$ cat src/rtl/alu_nibble_seq.sv
// Nibble-serial sequencer: pushes a 4*NIBBLES-bit operation through an external
// 4-bit ALU one nibble per clock, LSB first, chaining carry and assembling the result.

package alu_nibble_seq_pkg;

  localparam logic [2:0] OP_ADD  = 3'd0;
  localparam logic [2:0] OP_SUB  = 3'd1;
  localparam logic [2:0] OP_ADC  = 3'd2;
  localparam logic [2:0] OP_INC  = 3'd3;
  localparam logic [2:0] OP_NOR  = 3'd4;
  localparam logic [2:0] OP_MOVB = 3'd5;

  typedef enum logic [1:0] {
    S_IDLE,
    S_RUN,
    S_DONE
  } state_e;

  // Everything the sequencer needs to know about an op code, in one place.
  typedef struct packed {
    logic       legal;
    logic       arith;     // carry chains between nibbles
    logic       m;
    logic [3:0] s;
    logic       crin_one;  // first-nibble carry-in forced to 1
    logic       crin_cin;  // first-nibble carry-in taken from cin
  } op_dec_t;

  function automatic op_dec_t decode_op(input logic [2:0] op);
    op_dec_t d;
    d       = '0;
    d.legal = 1'b1;
    case (op)
      OP_ADD:  begin d.arith = 1'b1; d.s = 4'h9;                   end
      OP_SUB:  begin d.arith = 1'b1; d.s = 4'h6; d.crin_one = 1'b1; end
      OP_ADC:  begin d.arith = 1'b1; d.s = 4'h9; d.crin_cin = 1'b1; end
      OP_INC:  begin d.arith = 1'b1; d.s = 4'h0; d.crin_one = 1'b1; end
      OP_NOR:  begin d.m     = 1'b1; d.s = 4'h1;                   end
      OP_MOVB: begin d.m     = 1'b1; d.s = 4'hA;                   end
      default: d.legal = 1'b0;
    endcase
    return d;
  endfunction

endpackage

module alu_nibble_seq
  import alu_nibble_seq_pkg::*;
#(
  parameter int NIBBLES = 4
) (
  input  logic                   clk,
  input  logic                   rst_n,
  input  logic                   start,
  input  logic [2:0]             op,
  input  logic [4*NIBBLES-1:0]   opa,
  input  logic [4*NIBBLES-1:0]   opb,
  input  logic                   cin,
  output logic [3:0]             alu_a,
  output logic [3:0]             alu_b,
  output logic [3:0]             alu_s,
  output logic                   alu_m,
  output logic                   alu_crin,
  input  logic [3:0]             alu_f,
  input  logic                   alu_crout,
  output logic [4*NIBBLES-1:0]   result,
  output logic                   cout,
  output logic                   zero,
  output logic                   busy,
  output logic                   done,
  output logic                   err
);

  localparam int W    = 4 * NIBBLES;
  localparam int IDXW = (NIBBLES > 1) ? $clog2(NIBBLES) : 1;
  localparam logic [IDXW-1:0] LAST_IDX = IDXW'(NIBBLES - 1);

  state_e            state_q, state_d;
  logic [IDXW-1:0]   idx_q;
  logic [IDXW+1:0]   bit_base;
  logic              carry_q;
  logic [2:0]        op_q;
  logic [W-1:0]      opa_q, opb_q;
  logic [W-1:0]      result_nxt;
  op_dec_t           start_dec, run_dec;
  logic              accept;
  logic              last_nibble;

  assign start_dec   = decode_op(op);
  assign run_dec     = decode_op(op_q);
  assign accept      = (state_q == S_IDLE) && start && start_dec.legal;
  assign last_nibble = (idx_q == LAST_IDX);
  assign bit_base    = {idx_q, 2'b00};

  assign busy = (state_q != S_IDLE);
  assign done = (state_q == S_DONE);

  // NOTE: every output of a combinational block gets a default first, so no
  // path through the case/if leaves it unassigned and a latch is never inferred.
  always_comb begin : next_state
    state_d = state_q;
    unique case (state_q)
      S_IDLE:  if (accept)      state_d = S_RUN;
      S_RUN:   if (last_nibble) state_d = S_DONE;
      S_DONE:                   state_d = S_IDLE;
      default:                  state_d = S_IDLE;
    endcase
  end

  // Outside RUN the ALU sees an all-zero, fully defined control word.
  always_comb begin : alu_drive
    alu_a    = '0;
    alu_b    = '0;
    alu_s    = '0;
    alu_m    = 1'b0;
    alu_crin = 1'b0;
    if (state_q == S_RUN) begin
      alu_a    = opa_q[bit_base +: 4];
      alu_b    = opb_q[bit_base +: 4];
      alu_s    = run_dec.s;
      alu_m    = run_dec.m;
      alu_crin = run_dec.arith & carry_q;
    end
  end

  always_comb begin : result_merge
    result_nxt                = result;
    result_nxt[bit_base +: 4] = alu_f;
  end

  // NOTE: sequential state uses non-blocking assignments only, so every
  // register samples pre-edge values regardless of statement order.
  always_ff @(posedge clk) begin
    if (!rst_n) begin
      state_q <= S_IDLE;
      idx_q   <= '0;
      carry_q <= 1'b0;
      result  <= '0;
      cout    <= 1'b0;
      zero    <= 1'b0;
      err     <= 1'b0;
    end else begin
      state_q <= state_d;
      err     <= (state_q == S_IDLE) && start && !start_dec.legal;
      case (state_q)
        S_IDLE: begin
          if (accept) begin
            idx_q   <= '0;
            carry_q <= start_dec.crin_one | (start_dec.crin_cin & cin);
            result  <= '0;
          end
        end
        S_RUN: begin
          result  <= result_nxt;
          carry_q <= run_dec.arith & alu_crout;
          if (last_nibble) begin
            cout  <= run_dec.arith & alu_crout;
            zero  <= (result_nxt == '0);
            idx_q <= '0;
          end else begin
            idx_q <= idx_q + 1'b1;
          end
        end
        default: ;
      endcase
    end
  end

  // NOTE: operand latches carry no reset; they are only read in RUN, which is
  // reachable solely through an accepted start that loads them.
  always_ff @(posedge clk) begin
    if (accept) begin
      op_q  <= op;
      opa_q <= opa;
      opb_q <= opb;
    end
  end

  idx_in_range: assert property (@(posedge clk) disable iff (!rst_n)
    idx_q <= LAST_IDX);

  done_one_cycle: assert property (@(posedge clk) disable iff (!rst_n)
    done |=> !done);

endmodule

$ cat config.mk
export PLATFORM = asap7
export DESIGN_NAME = alu_nibble_seq
export DESIGN_NICKNAME = d
export VERILOG_FILES = /design/src/rtl/alu_nibble_seq.sv
export SDC_FILE = /design/constraint.sdc
export NUM_CORES = 1
export LEC_CHECK = 0
export BUFFER_PORTS_ARGS = -buffer_cell BUFx4_ASAP7_75t_R
export CAP_MARGIN = 5
export CORE_ASPECT_RATIO = 0.8
export CORE_MARGIN = 1
export CORE_UTILIZATION = 55
export CORNER = BC
export CTS_BUF_LIST = BUFx4_ASAP7_75t_R BUFx8_ASAP7_75t_R
export DETAILED_ROUTE_END_ITERATION = 8
export PLACE_DENSITY = 0.88
export SLEW_MARGIN = 20
export SYNTH_ARGS = -nofsm -noshare
export SYNTH_HDL_FRONTEND = slang
export SYNTH_SLANG_ARGS = --single-unit
$ cat constraint.sdc
# times in ps, capacitances in fF
create_clock -name clk -period 520 [get_ports clk]
set_input_delay 104 -clock clk [delete_from_list [all_inputs] [get_ports clk]]
set_output_delay 104 -clock clk [all_outputs]
set_load 2 [all_outputs]
$ cat asap7_excerpts/config.mk
# Some lines of asap7/config.mk
# A value set with ?= is a default, which the design's own settings replace.
export DONT_USE_CELLS          = *x1p*_ASAP7* *xp*_ASAP7*
export DONT_USE_CELLS          += SDF* ICG*
export IO_PLACER_H             ?= M4
export IO_PLACER_V             ?= M5
export PLACE_DENSITY ?= 0.60
export MIN_ROUTING_LAYER       ?= M2
export MIN_CLK_ROUTING_LAYER   ?= M4
export MAX_ROUTING_LAYER       ?= M7
$ cat asap7_excerpts/tech.lef
# Some lines of asap7/lef/asap7_tech_1x_201209.lef
LAYER M2
  TYPE ROUTING ;
  DIRECTION HORIZONTAL ;
  WIDTH 0.018 ;
  PITCH 0.045 0.036 ;
END M2
LAYER M3
  TYPE ROUTING ;
  DIRECTION VERTICAL ;
  PITCH 0.036 ;
  WIDTH 0.018 ;
END M3
LAYER M4
  TYPE ROUTING ;
  DIRECTION HORIZONTAL ;
  PITCH 0.048 ;
  WIDTH 0.024 ;
END M4
LAYER M5
  TYPE ROUTING ;
  DIRECTION VERTICAL ;
  PITCH 0.048 ;
  WIDTH 0.024 ;
END M5
LAYER M6
  TYPE ROUTING ;
  DIRECTION HORIZONTAL ;
  PITCH 0.064 ;
  WIDTH 0.032 ;
END M6
LAYER M7
  TYPE ROUTING ;
  DIRECTION VERTICAL ;
  PITCH 0.064 ;
  WIDTH 0.032 ;
  TYPE ROUTING ;
  DIRECTION VERTICAL ;
END M7
# Some lines of asap7/lef/asap7sc7p5t_28_R_1x_220121a.lef
SITE asap7sc7p5t
  CLASS CORE ;
  SIZE 0.054 BY 0.270 ;
END asap7sc7p5t
$ cat asap7_excerpts/setRC.tcl
# Some lines of asap7/setRC.tcl
# Resistance in kohm and capacitance in fF, per um of wire. Final timing uses extracted values instead.
set_layer_rc -layer M2 -resistance 4.62311E-02 -capacitance 1.84542E-01
set_layer_rc -layer M3 -resistance 3.63251E-02 -capacitance 1.53955E-01
set_layer_rc -layer M4 -resistance 2.03083E-02 -capacitance 1.89434E-01
set_layer_rc -layer M5 -resistance 1.93005E-02 -capacitance 1.71593E-01
set_layer_rc -layer M6 -resistance 1.18619E-02 -capacitance 1.76146E-01
set_layer_rc -layer M7 -resistance 1.25311E-02 -capacitance 1.47030E-01
set_wire_rc -signal -resistance 3.23151E-02 -capacitance 1.73323E-01
set_wire_rc -clock -resistance 5.13971E-02 -capacitance 1.44549E-01
$ cat asap7_excerpts/cells.lib
/* Excerpt of the cell library that the flow read, with its values unchanged. Cells: for some kinds
   of gate, the type with the most total area after synthesis. Some cells of the worst setup path
   after synthesis are included. Some of that path's arcs have their delay table, in full. Further
   tables are examples, with their first few index points only. Units and nominal conditions, the
   same in each file, are given once. Everything else is left out. */
/* asap7/lib/NLDM/asap7sc7p5t_AO_RVT_FF_nldm_211120.lib.gz */
library (asap7sc7p5t_AO_RVT_FF_nldm_211120) {
  delay_model : table_lookup;
  capacitive_load_unit (1,ff);
  leakage_power_unit : "1pW";
  time_unit : "1ps";
  voltage_unit : "1V";
  nom_temperature : 0;
  nom_voltage : 0.77;
  operating_conditions (PVT_0P77V_0C) {
    process : 1;
    temperature : 0;
    voltage : 0.77;
  }
  power_lut_template (power_template_7x7_x1) {
    variable_1 : input_transition_time;
    variable_2 : total_output_net_capacitance;
  }
  cell (AO21x1_ASAP7_75t_R) {
    area : 0.08748;
    leakage_power () {
      value : 82.0151;
    }
    pin (Y) {
      direction : output;
      function : "(A1 * A2) + (B)";
      internal_power () {
        related_pin : "B";
        when : "(!A1 * !A2)";
        rise_power (power_template_7x7_x1) {
          index_1 ("5, 10");
          index_2 ("0.72, 1.44");
          values ( \
            "0.124563, 0.130423", \
            "0.118582, 0.123404" \
          );
        }
      }
    }
    pin (A1) {
      direction : input;
      capacitance : 0.620008;
    }
    pin (A2) {
      direction : input;
      capacitance : 0.634173;
    }
    pin (B) {
      direction : input;
      capacitance : 0.634463;
    }
  }
}
/* asap7/lib/NLDM/asap7sc7p5t_OA_RVT_FF_nldm_211120.lib.gz */
library (asap7sc7p5t_OA_RVT_FF_nldm_211120) {
  lu_table_template (delay_template_7x7_x1) {
    variable_1 : input_net_transition;
    variable_2 : total_output_net_capacitance;
  }
  cell (OA21x2_ASAP7_75t_R) {
    area : 0.10206;
    leakage_power () {
      value : 118.393;
    }
    pin (Y) {
      direction : output;
      function : "(A1 * B) + (A2 * B)";
      timing () {
        related_pin : "A2";
        timing_sense : positive_unate;
        timing_type : combinational;
        cell_fall (delay_template_7x7_x1) {
          index_1 ("5, 10, 20, 40, 80, 160, 320");
          index_2 ("1.44, 2.88, 5.76, 11.52, 23.04, 46.08, 92.16");
          values ( \
            "16.8908, 19.3758, 23.4994, 30.7403, 44.3639, 71.1847, 124.669", \
            "18.2879, 20.7219, 24.8418, 32.0861, 45.7278, 72.5619, 126.048", \
            "21.2878, 23.7336, 27.8441, 35.063, 48.6815, 75.5031, 128.989", \
            "25.9783, 28.526, 32.736, 40.0696, 53.6931, 80.4713, 133.941", \
            "32.7493, 35.4234, 39.6951, 47.078, 60.8561, 87.7316, 141.215", \
            "42.1868, 45.1017, 49.6483, 57.189, 70.8879, 97.8209, 151.503", \
            "55.9443, 59.1944, 64.178, 72.1613, 86.1501, 112.922, 166.247" \
          );
        }
      }
    }
    pin (A1) {
      direction : input;
      capacitance : 0.618357;
    }
    pin (A2) {
      direction : input;
      capacitance : 0.64849;
    }
    pin (B) {
      direction : input;
      capacitance : 0.636321;
    }
  }
}
/* asap7/lib/NLDM/asap7sc7p5t_SIMPLE_RVT_FF_nldm_211120.lib.gz */
library (asap7sc7p5t_SIMPLE_RVT_FF_nldm_250407) {
  lu_table_template (delay_template_7x7) {
    variable_1 : input_net_transition;
    variable_2 : total_output_net_capacitance;
  }
  cell (AND3x1_ASAP7_75t_R) {
    area : 0.08748;
    cell_leakage_power : 64.4823;
    leakage_power () {
      value : 64.4823;
    }
    pin (Y) {
      direction : output;
      function : "(A * B * C)";
    }
    pin (A) {
      direction : input;
      capacitance : 0.653322;
    }
    pin (B) {
      direction : input;
      capacitance : 0.612447;
    }
    pin (C) {
      direction : input;
      capacitance : 0.645417;
    }
  }
  cell (NAND2x1_ASAP7_75t_R) {
    area : 0.08748;
    pin (Y) {
      direction : output;
      function : "(!A) + (!B)";
      timing () {
        related_pin : "B";
        timing_sense : negative_unate;
        timing_type : combinational;
        cell_fall (delay_template_7x7) {
          index_1 ("5, 10, 20, 40, 80, 160, 320");
          index_2 ("0.72, 1.44, 2.88, 5.76, 11.52, 23.04, 46.08");
          values ( \
            "5.07962, 6.60964, 9.56679, 15.401, 26.994, 50.1675, 96.4414", \
            "6.2146, 8.04685, 11.0664, 16.9149, 28.5445, 51.6913, 98.0291", \
            "7.52647, 9.95867, 13.8238, 19.9753, 31.6101, 54.7895, 101.113", \
            "9.01385, 12.2779, 17.3905, 25.3686, 37.7962, 60.9974, 107.375", \
            "10.4924, 14.7092, 21.5665, 32.2384, 48.427, 73.4517, 119.847", \
            "11.2839, 16.9624, 26.0131, 40.2937, 61.8858, 94.5008, 144.766", \
            "10.0819, 17.6799, 29.8127, 48.5209, 77.6413, 121.129, 186.739" \
          );
        }
      }
    }
    pin (A) {
      direction : input;
      capacitance : 1.07898;
    }
    pin (B) {
      direction : input;
      capacitance : 1.08055;
    }
  }
  cell (NOR2x1_ASAP7_75t_R) {
    area : 0.08748;
    cell_leakage_power : 45.8729;
    leakage_power () {
      value : 45.8729;
    }
    pin (Y) {
      direction : output;
      function : "(!A * !B)";
    }
    pin (A) {
      direction : input;
      capacitance : 1.08944;
    }
    pin (B) {
      direction : input;
      capacitance : 1.10419;
    }
  }
}
/* asap7/lib/NLDM/asap7sc7p5t_SEQ_RVT_FF_nldm_220123.lib */
library (asap7sc7p5t_SEQ_RVT_FF_nldm_220123) {
  power_lut_template (passive_power_template_7x1) {
    variable_1 : input_transition_time;
  }
  cell (DFFHQNx1_ASAP7_75t_R) {
    area : 0.2916;
    leakage_power () {
      value : 150.698;
    }
    pin (QN) {
      direction : output;
      function : "IQN";
    }
    pin (CLK) {
      direction : input;
      capacitance : 0.52201;
      internal_power () {
        when : "(!D * !QN)";
        fall_power (passive_power_template_7x1) {
          index_1 ("5, 10");
          values ( \
            "0.729938, 0.724046" \
          );
        }
      }
    }
    pin (D) {
      direction : input;
      capacitance : 0.62135;
    }
    ff (IQN,IQNN) {
      clocked_on : "CLK";
      next_state : "!D";
    }
  }
}
; ---- Cells and area after synthesis, for the excerpt's cell types
[synth_cell_usage]
columns = cell_type, count, area_um2
row1 = DFFHQNx1, 59, 17.204
row2 = AO21x1, 43, 3.762
row3 = AND3x1, 41, 3.587
row4 = OA21x2, 33, 3.368
row5 = NOR2x1, 34, 2.974
row6 = NAND2x1, 21, 1.837
row7 = other types (19), 120, 9.681
row8 = total, 351, 42.413

; ---- Worst setup path after synthesis, arc by arc
; Ideal clock, no wire load.
[synth_path_start]
kind = register to output
launch_clock_arrival_ps = 0.0
[synth_arcs]
columns = cell_type, pins, edges, input_transition_ps, fanout, load_fF, arc_delay_ps, out_arrival_ps
row1 = DFFHQNx1, CLK->QN, rise->rise, 0.0, 1, 1.33, 35.1, 35.1
row2 = BUFx6f, A->Y, rise->rise, 16.7, 7, 7.80, 17.2, 52.2
row3 = BUFx6f, A->Y, rise->rise, 11.4, 10, 6.77, 15.3, 67.5
row4 = BUFx2, A->Y, rise->rise, 10.2, 10, 10.79, 27.6, 95.2
row5 = NAND2x1, B->Y, rise->fall, 34.7, 1, 0.43, 7.4, 102.6
row6 = OA211x2, B->Y, fall->fall, 10.1, 1, 0.65, 25.6, 128.2
row7 = OA21x2, A2->Y, fall->fall, 9.3, 1, 2.00, 19.0, 147.2
[synth_path_end]
arrival_ps = 147.2
required_time_ps = 416.0
setup_slack_ps = 268.8

==> impl_results.md <==
* Synth warn at 1
* Post-layout min period at ~370 ps
* CTS H-tree depth at 3
* GRT Overall Usage at 0.0957
* CTS Buf Count at 9
* Input/output buffers at 78
* Initial Util at 0.574
* CP bufs+invs at 2
* Setup TNS at 0 ps
* Critical path arrival at between 200 and 300 ps
* P_int at 0.315 mW
* Clock-pin transition on the worst setup and hold timing paths at 16 ps
* Fmax at around 2.7 GHz
* Final ANT Viol Nets at 0
* WL/cell at approximately 1.9 um
* Power Density at between 8000 and 9000 nW/um^2
* Resize count post-CTS at 0
* Syn Nets at 395
* Post-route cell area at between 50 and 60 sq um
* Seq cells post-synth at 59
* Vias in the first global route at 3044
* Setup CP Type: register to output port
* DP Area at approximately 50 sq um
* CORE AREA at around 74 sq um
* Iteration-0 DRC Markers at approximately 110
* Max incr delay on CP at around 100 ps
* # IOs at between 70 and 80
* Logic pwr share at 0.235
* Hold-fix buffers, CTS at 0
* Hold_ws at 46.2 ps
* Hpwl dp at roughly 680 um
* Sequential fraction of the synthesis area at 0.406
* Final Skew at 2.81 ps
* Nets@finish at 462
* VDD IR max at around 2.8 mV
* Drt first pass iters at 4
* Final WL at a little under 900 um
* Yosys top cell by area: DFFHQNx1
* Switching share of total power at 0.285
* Outcome: complete, no violations
* Leakage power at about 33 nW
* RSZ-0062 raised after global routing: false
* Clock sink count at a little under 60
* Routability cong. at 0.591
* Syn Area/Cell at between 0.1 and 0.15 sq um
* Final hold violations at 0
* CTS tree: built
* Slew @ Worst Pin at between 150 and 200 ps
* Final Cycle Share at 0.708
* Clock Latency Late Sink at 45 ps
* Chip Width at ~12 um
* Synth unique cells at 25
* Layout cell share with drive strength beyond 1 at 0.397
* N_diodes at 0
* Post-CTS Setup Inserts at 0
* Psw at ~0.13 mW
* Crit-path leading delay family: flip-flops
* Crit Path Max Fanout at 26
* First-pass GRT wire length at between 1 and 1.5 mm
* Critical path, cell by cell: BUFx3 > NAND2x1 > OA211x2 > OA21x2 > BUFx4
* Sequential power share at 0.486
* Largest cells by area after synthesis: DFFHQNx1 41%, AO21x1 8.9%, AND3x1 8.5%, OA21x2 7.9%, NOR2x1 7.0%
* Mapped Area at 42.4 sq um
* Drt drc at 0
* Pin count of the biggest net entering global routing at 34
* Area grow syn2layout at 21.8%
* Slowest-stage cell, CP: DFFHQNx1
* Final Setup Violations at 0
* Hold WC Path Type: register to register
* CTS Root Cell: BUFx4
* Crit path launch type: register
* Req. time, crit path at 416 ps
* Relative slew slack at 0.489
* Area share of the largest cell type after synthesis at 0.406
* Via density per instance at 6.81
* # rows at 28
* GRT overflow at 0
* Die H at approximately 10 um
* Deepest clock path buffer count at 2
* CP endpoint kind: output port
* Routed via count at ~3.3k
* Cells after Synth at about 350
* Max_cap viols at 0
* Clock share of power at 0.279
* DIE AREA at ~120 sq um
* Final Slew Violations at 0
worst paths after layout:
| check | start | slack (ps) | end | depth (start not counted) |
|---|---|---|---|---|
| max | idx_q[1] | 152 | alu_a[3] | 5 |
| max reg2reg | idx_q[1] | 259 | result[15] | 4 |
| min | opa_q[8] | 46 | opa_q[8] | 2 |
| min reg2reg | opa_q[8] | 46 | opa_q[8] | 2 |
worst register-to-register path, stage by stage (launching register included):
cell and delay (ps):
DFFHQNx1 102, NOR2x1 60, NAND2x1 47, OA21x2 26, AND3x1 17
cell usage after synthesis (all sizes together):
master,n
AO21,43
AO22,1
OAI21,2
DFFHQN,59
AO33,1
AND3,41
AND4,4
NAND2,21
OAI22,3
OA211,21
AO32,2
AND5,2
INV,47
OA21,33
BUF,23
OR2,1
AND2,13
NOR2,34
registers in the layout, indices dropped and copies added (netlist names):
name,count
zero,1
err,1
state_q,2
opb_q,16
result,16
opa_q,16
cout,1
carry_q,1
idx_q,2
op_q,3
final cells by class:
cell class                      instances  area, sq um
Clock inverter                          5        0.335
Clock buffer                           11         1.20
Multi-Input combinational cell        222         21.1
Tap cell                               56         1.63
Fill cell                             391         22.2
Timing Repair Buffer                   79         8.05
Inverter                               47         2.14
Sequential cell                        59         17.2
routing by layer:
metal | global-route usage | routed length (um) | vias up | share of wire
M7 | 0 | 0 | - | 0
M6 | 0 | 0 | 0 | 0
M5 | 0.0371 | 40 | 0 | 0.045
M4 | 0.0342 | 105 | 53 | 0.12
M3 | 0.168 | 388 | 243 | 0.44
M2 | 0.232 | 353 | 1652 | 0.40
M1 | - | - | 1313 | -
power groups by stage:
stage / logic [mW] / registers (mW) / clock network, mW
6_report: 0.104 / 0.214 / 0.123
5_1_grt: 0.107 / 0.216 / 0.129
4_1_cts: 0.103 / 0.215 / 0.123
3_5_place_dp: 0.103 / 0.220 / 0
3_3_place_gp: 0.101 / 0.220 / 0
2_1_floorplan: 0.0824 / 0.216 / 0
cell families (layout without fill, tap and decap cells):
kind of cell	Yosys count	count (layout)	synth area share
DFF	59	59	0.406
buffers and inverters	70	142	0.0969
AOI/OAI and AO/OA	106	106	0.254
and+or+nand+nor	116	116	0.243
through the flow:
stage | setup slack [ps] | cells | power (mW) | util
after CTS | 149 | 479 | 0.441 | 0.699
after global placement | 204 | 463 | 0.321 | 0.678
final | 152 | 479 | 0.441 | 0.699
after floorplan | 269 | 351 | 0.298 | -
after detailed placement | 199 | 463 | 0.323 | 0.678
after global routing | 138 | 479 | 0.452 | 0.699
placed cells by master, fill, tap and decap left out:
| cell | count |
|---|---|
| OA21x2 | 33 |
| INVx1 | 44 |
| AO32x1 | 1 |
| OR2x2 | 1 |
| OA211x2 | 21 |
| AND4x1 | 4 |
| AO32x2 | 1 |
| AND5x1 | 2 |
| INVx4 | 1 |
| BUFx3 | 1 |
| BUFx8 | 1 |
| AO22x1 | 1 |
| NAND2x1 | 21 |
| AND2x4 | 1 |
| BUFx4 | 88 |
| OAI22x1 | 3 |
| OAI21x1 | 2 |
| AO21x1 | 43 |
| INVx3 | 4 |
| NOR2x1 | 34 |
| INVx2 | 3 |
| AND3x1 | 41 |
| DFFHQNx1 | 59 |
| AO33x2 | 1 |
| AND2x2 | 12 |
No activity file was read; power rests on OpenSTA's default activity.
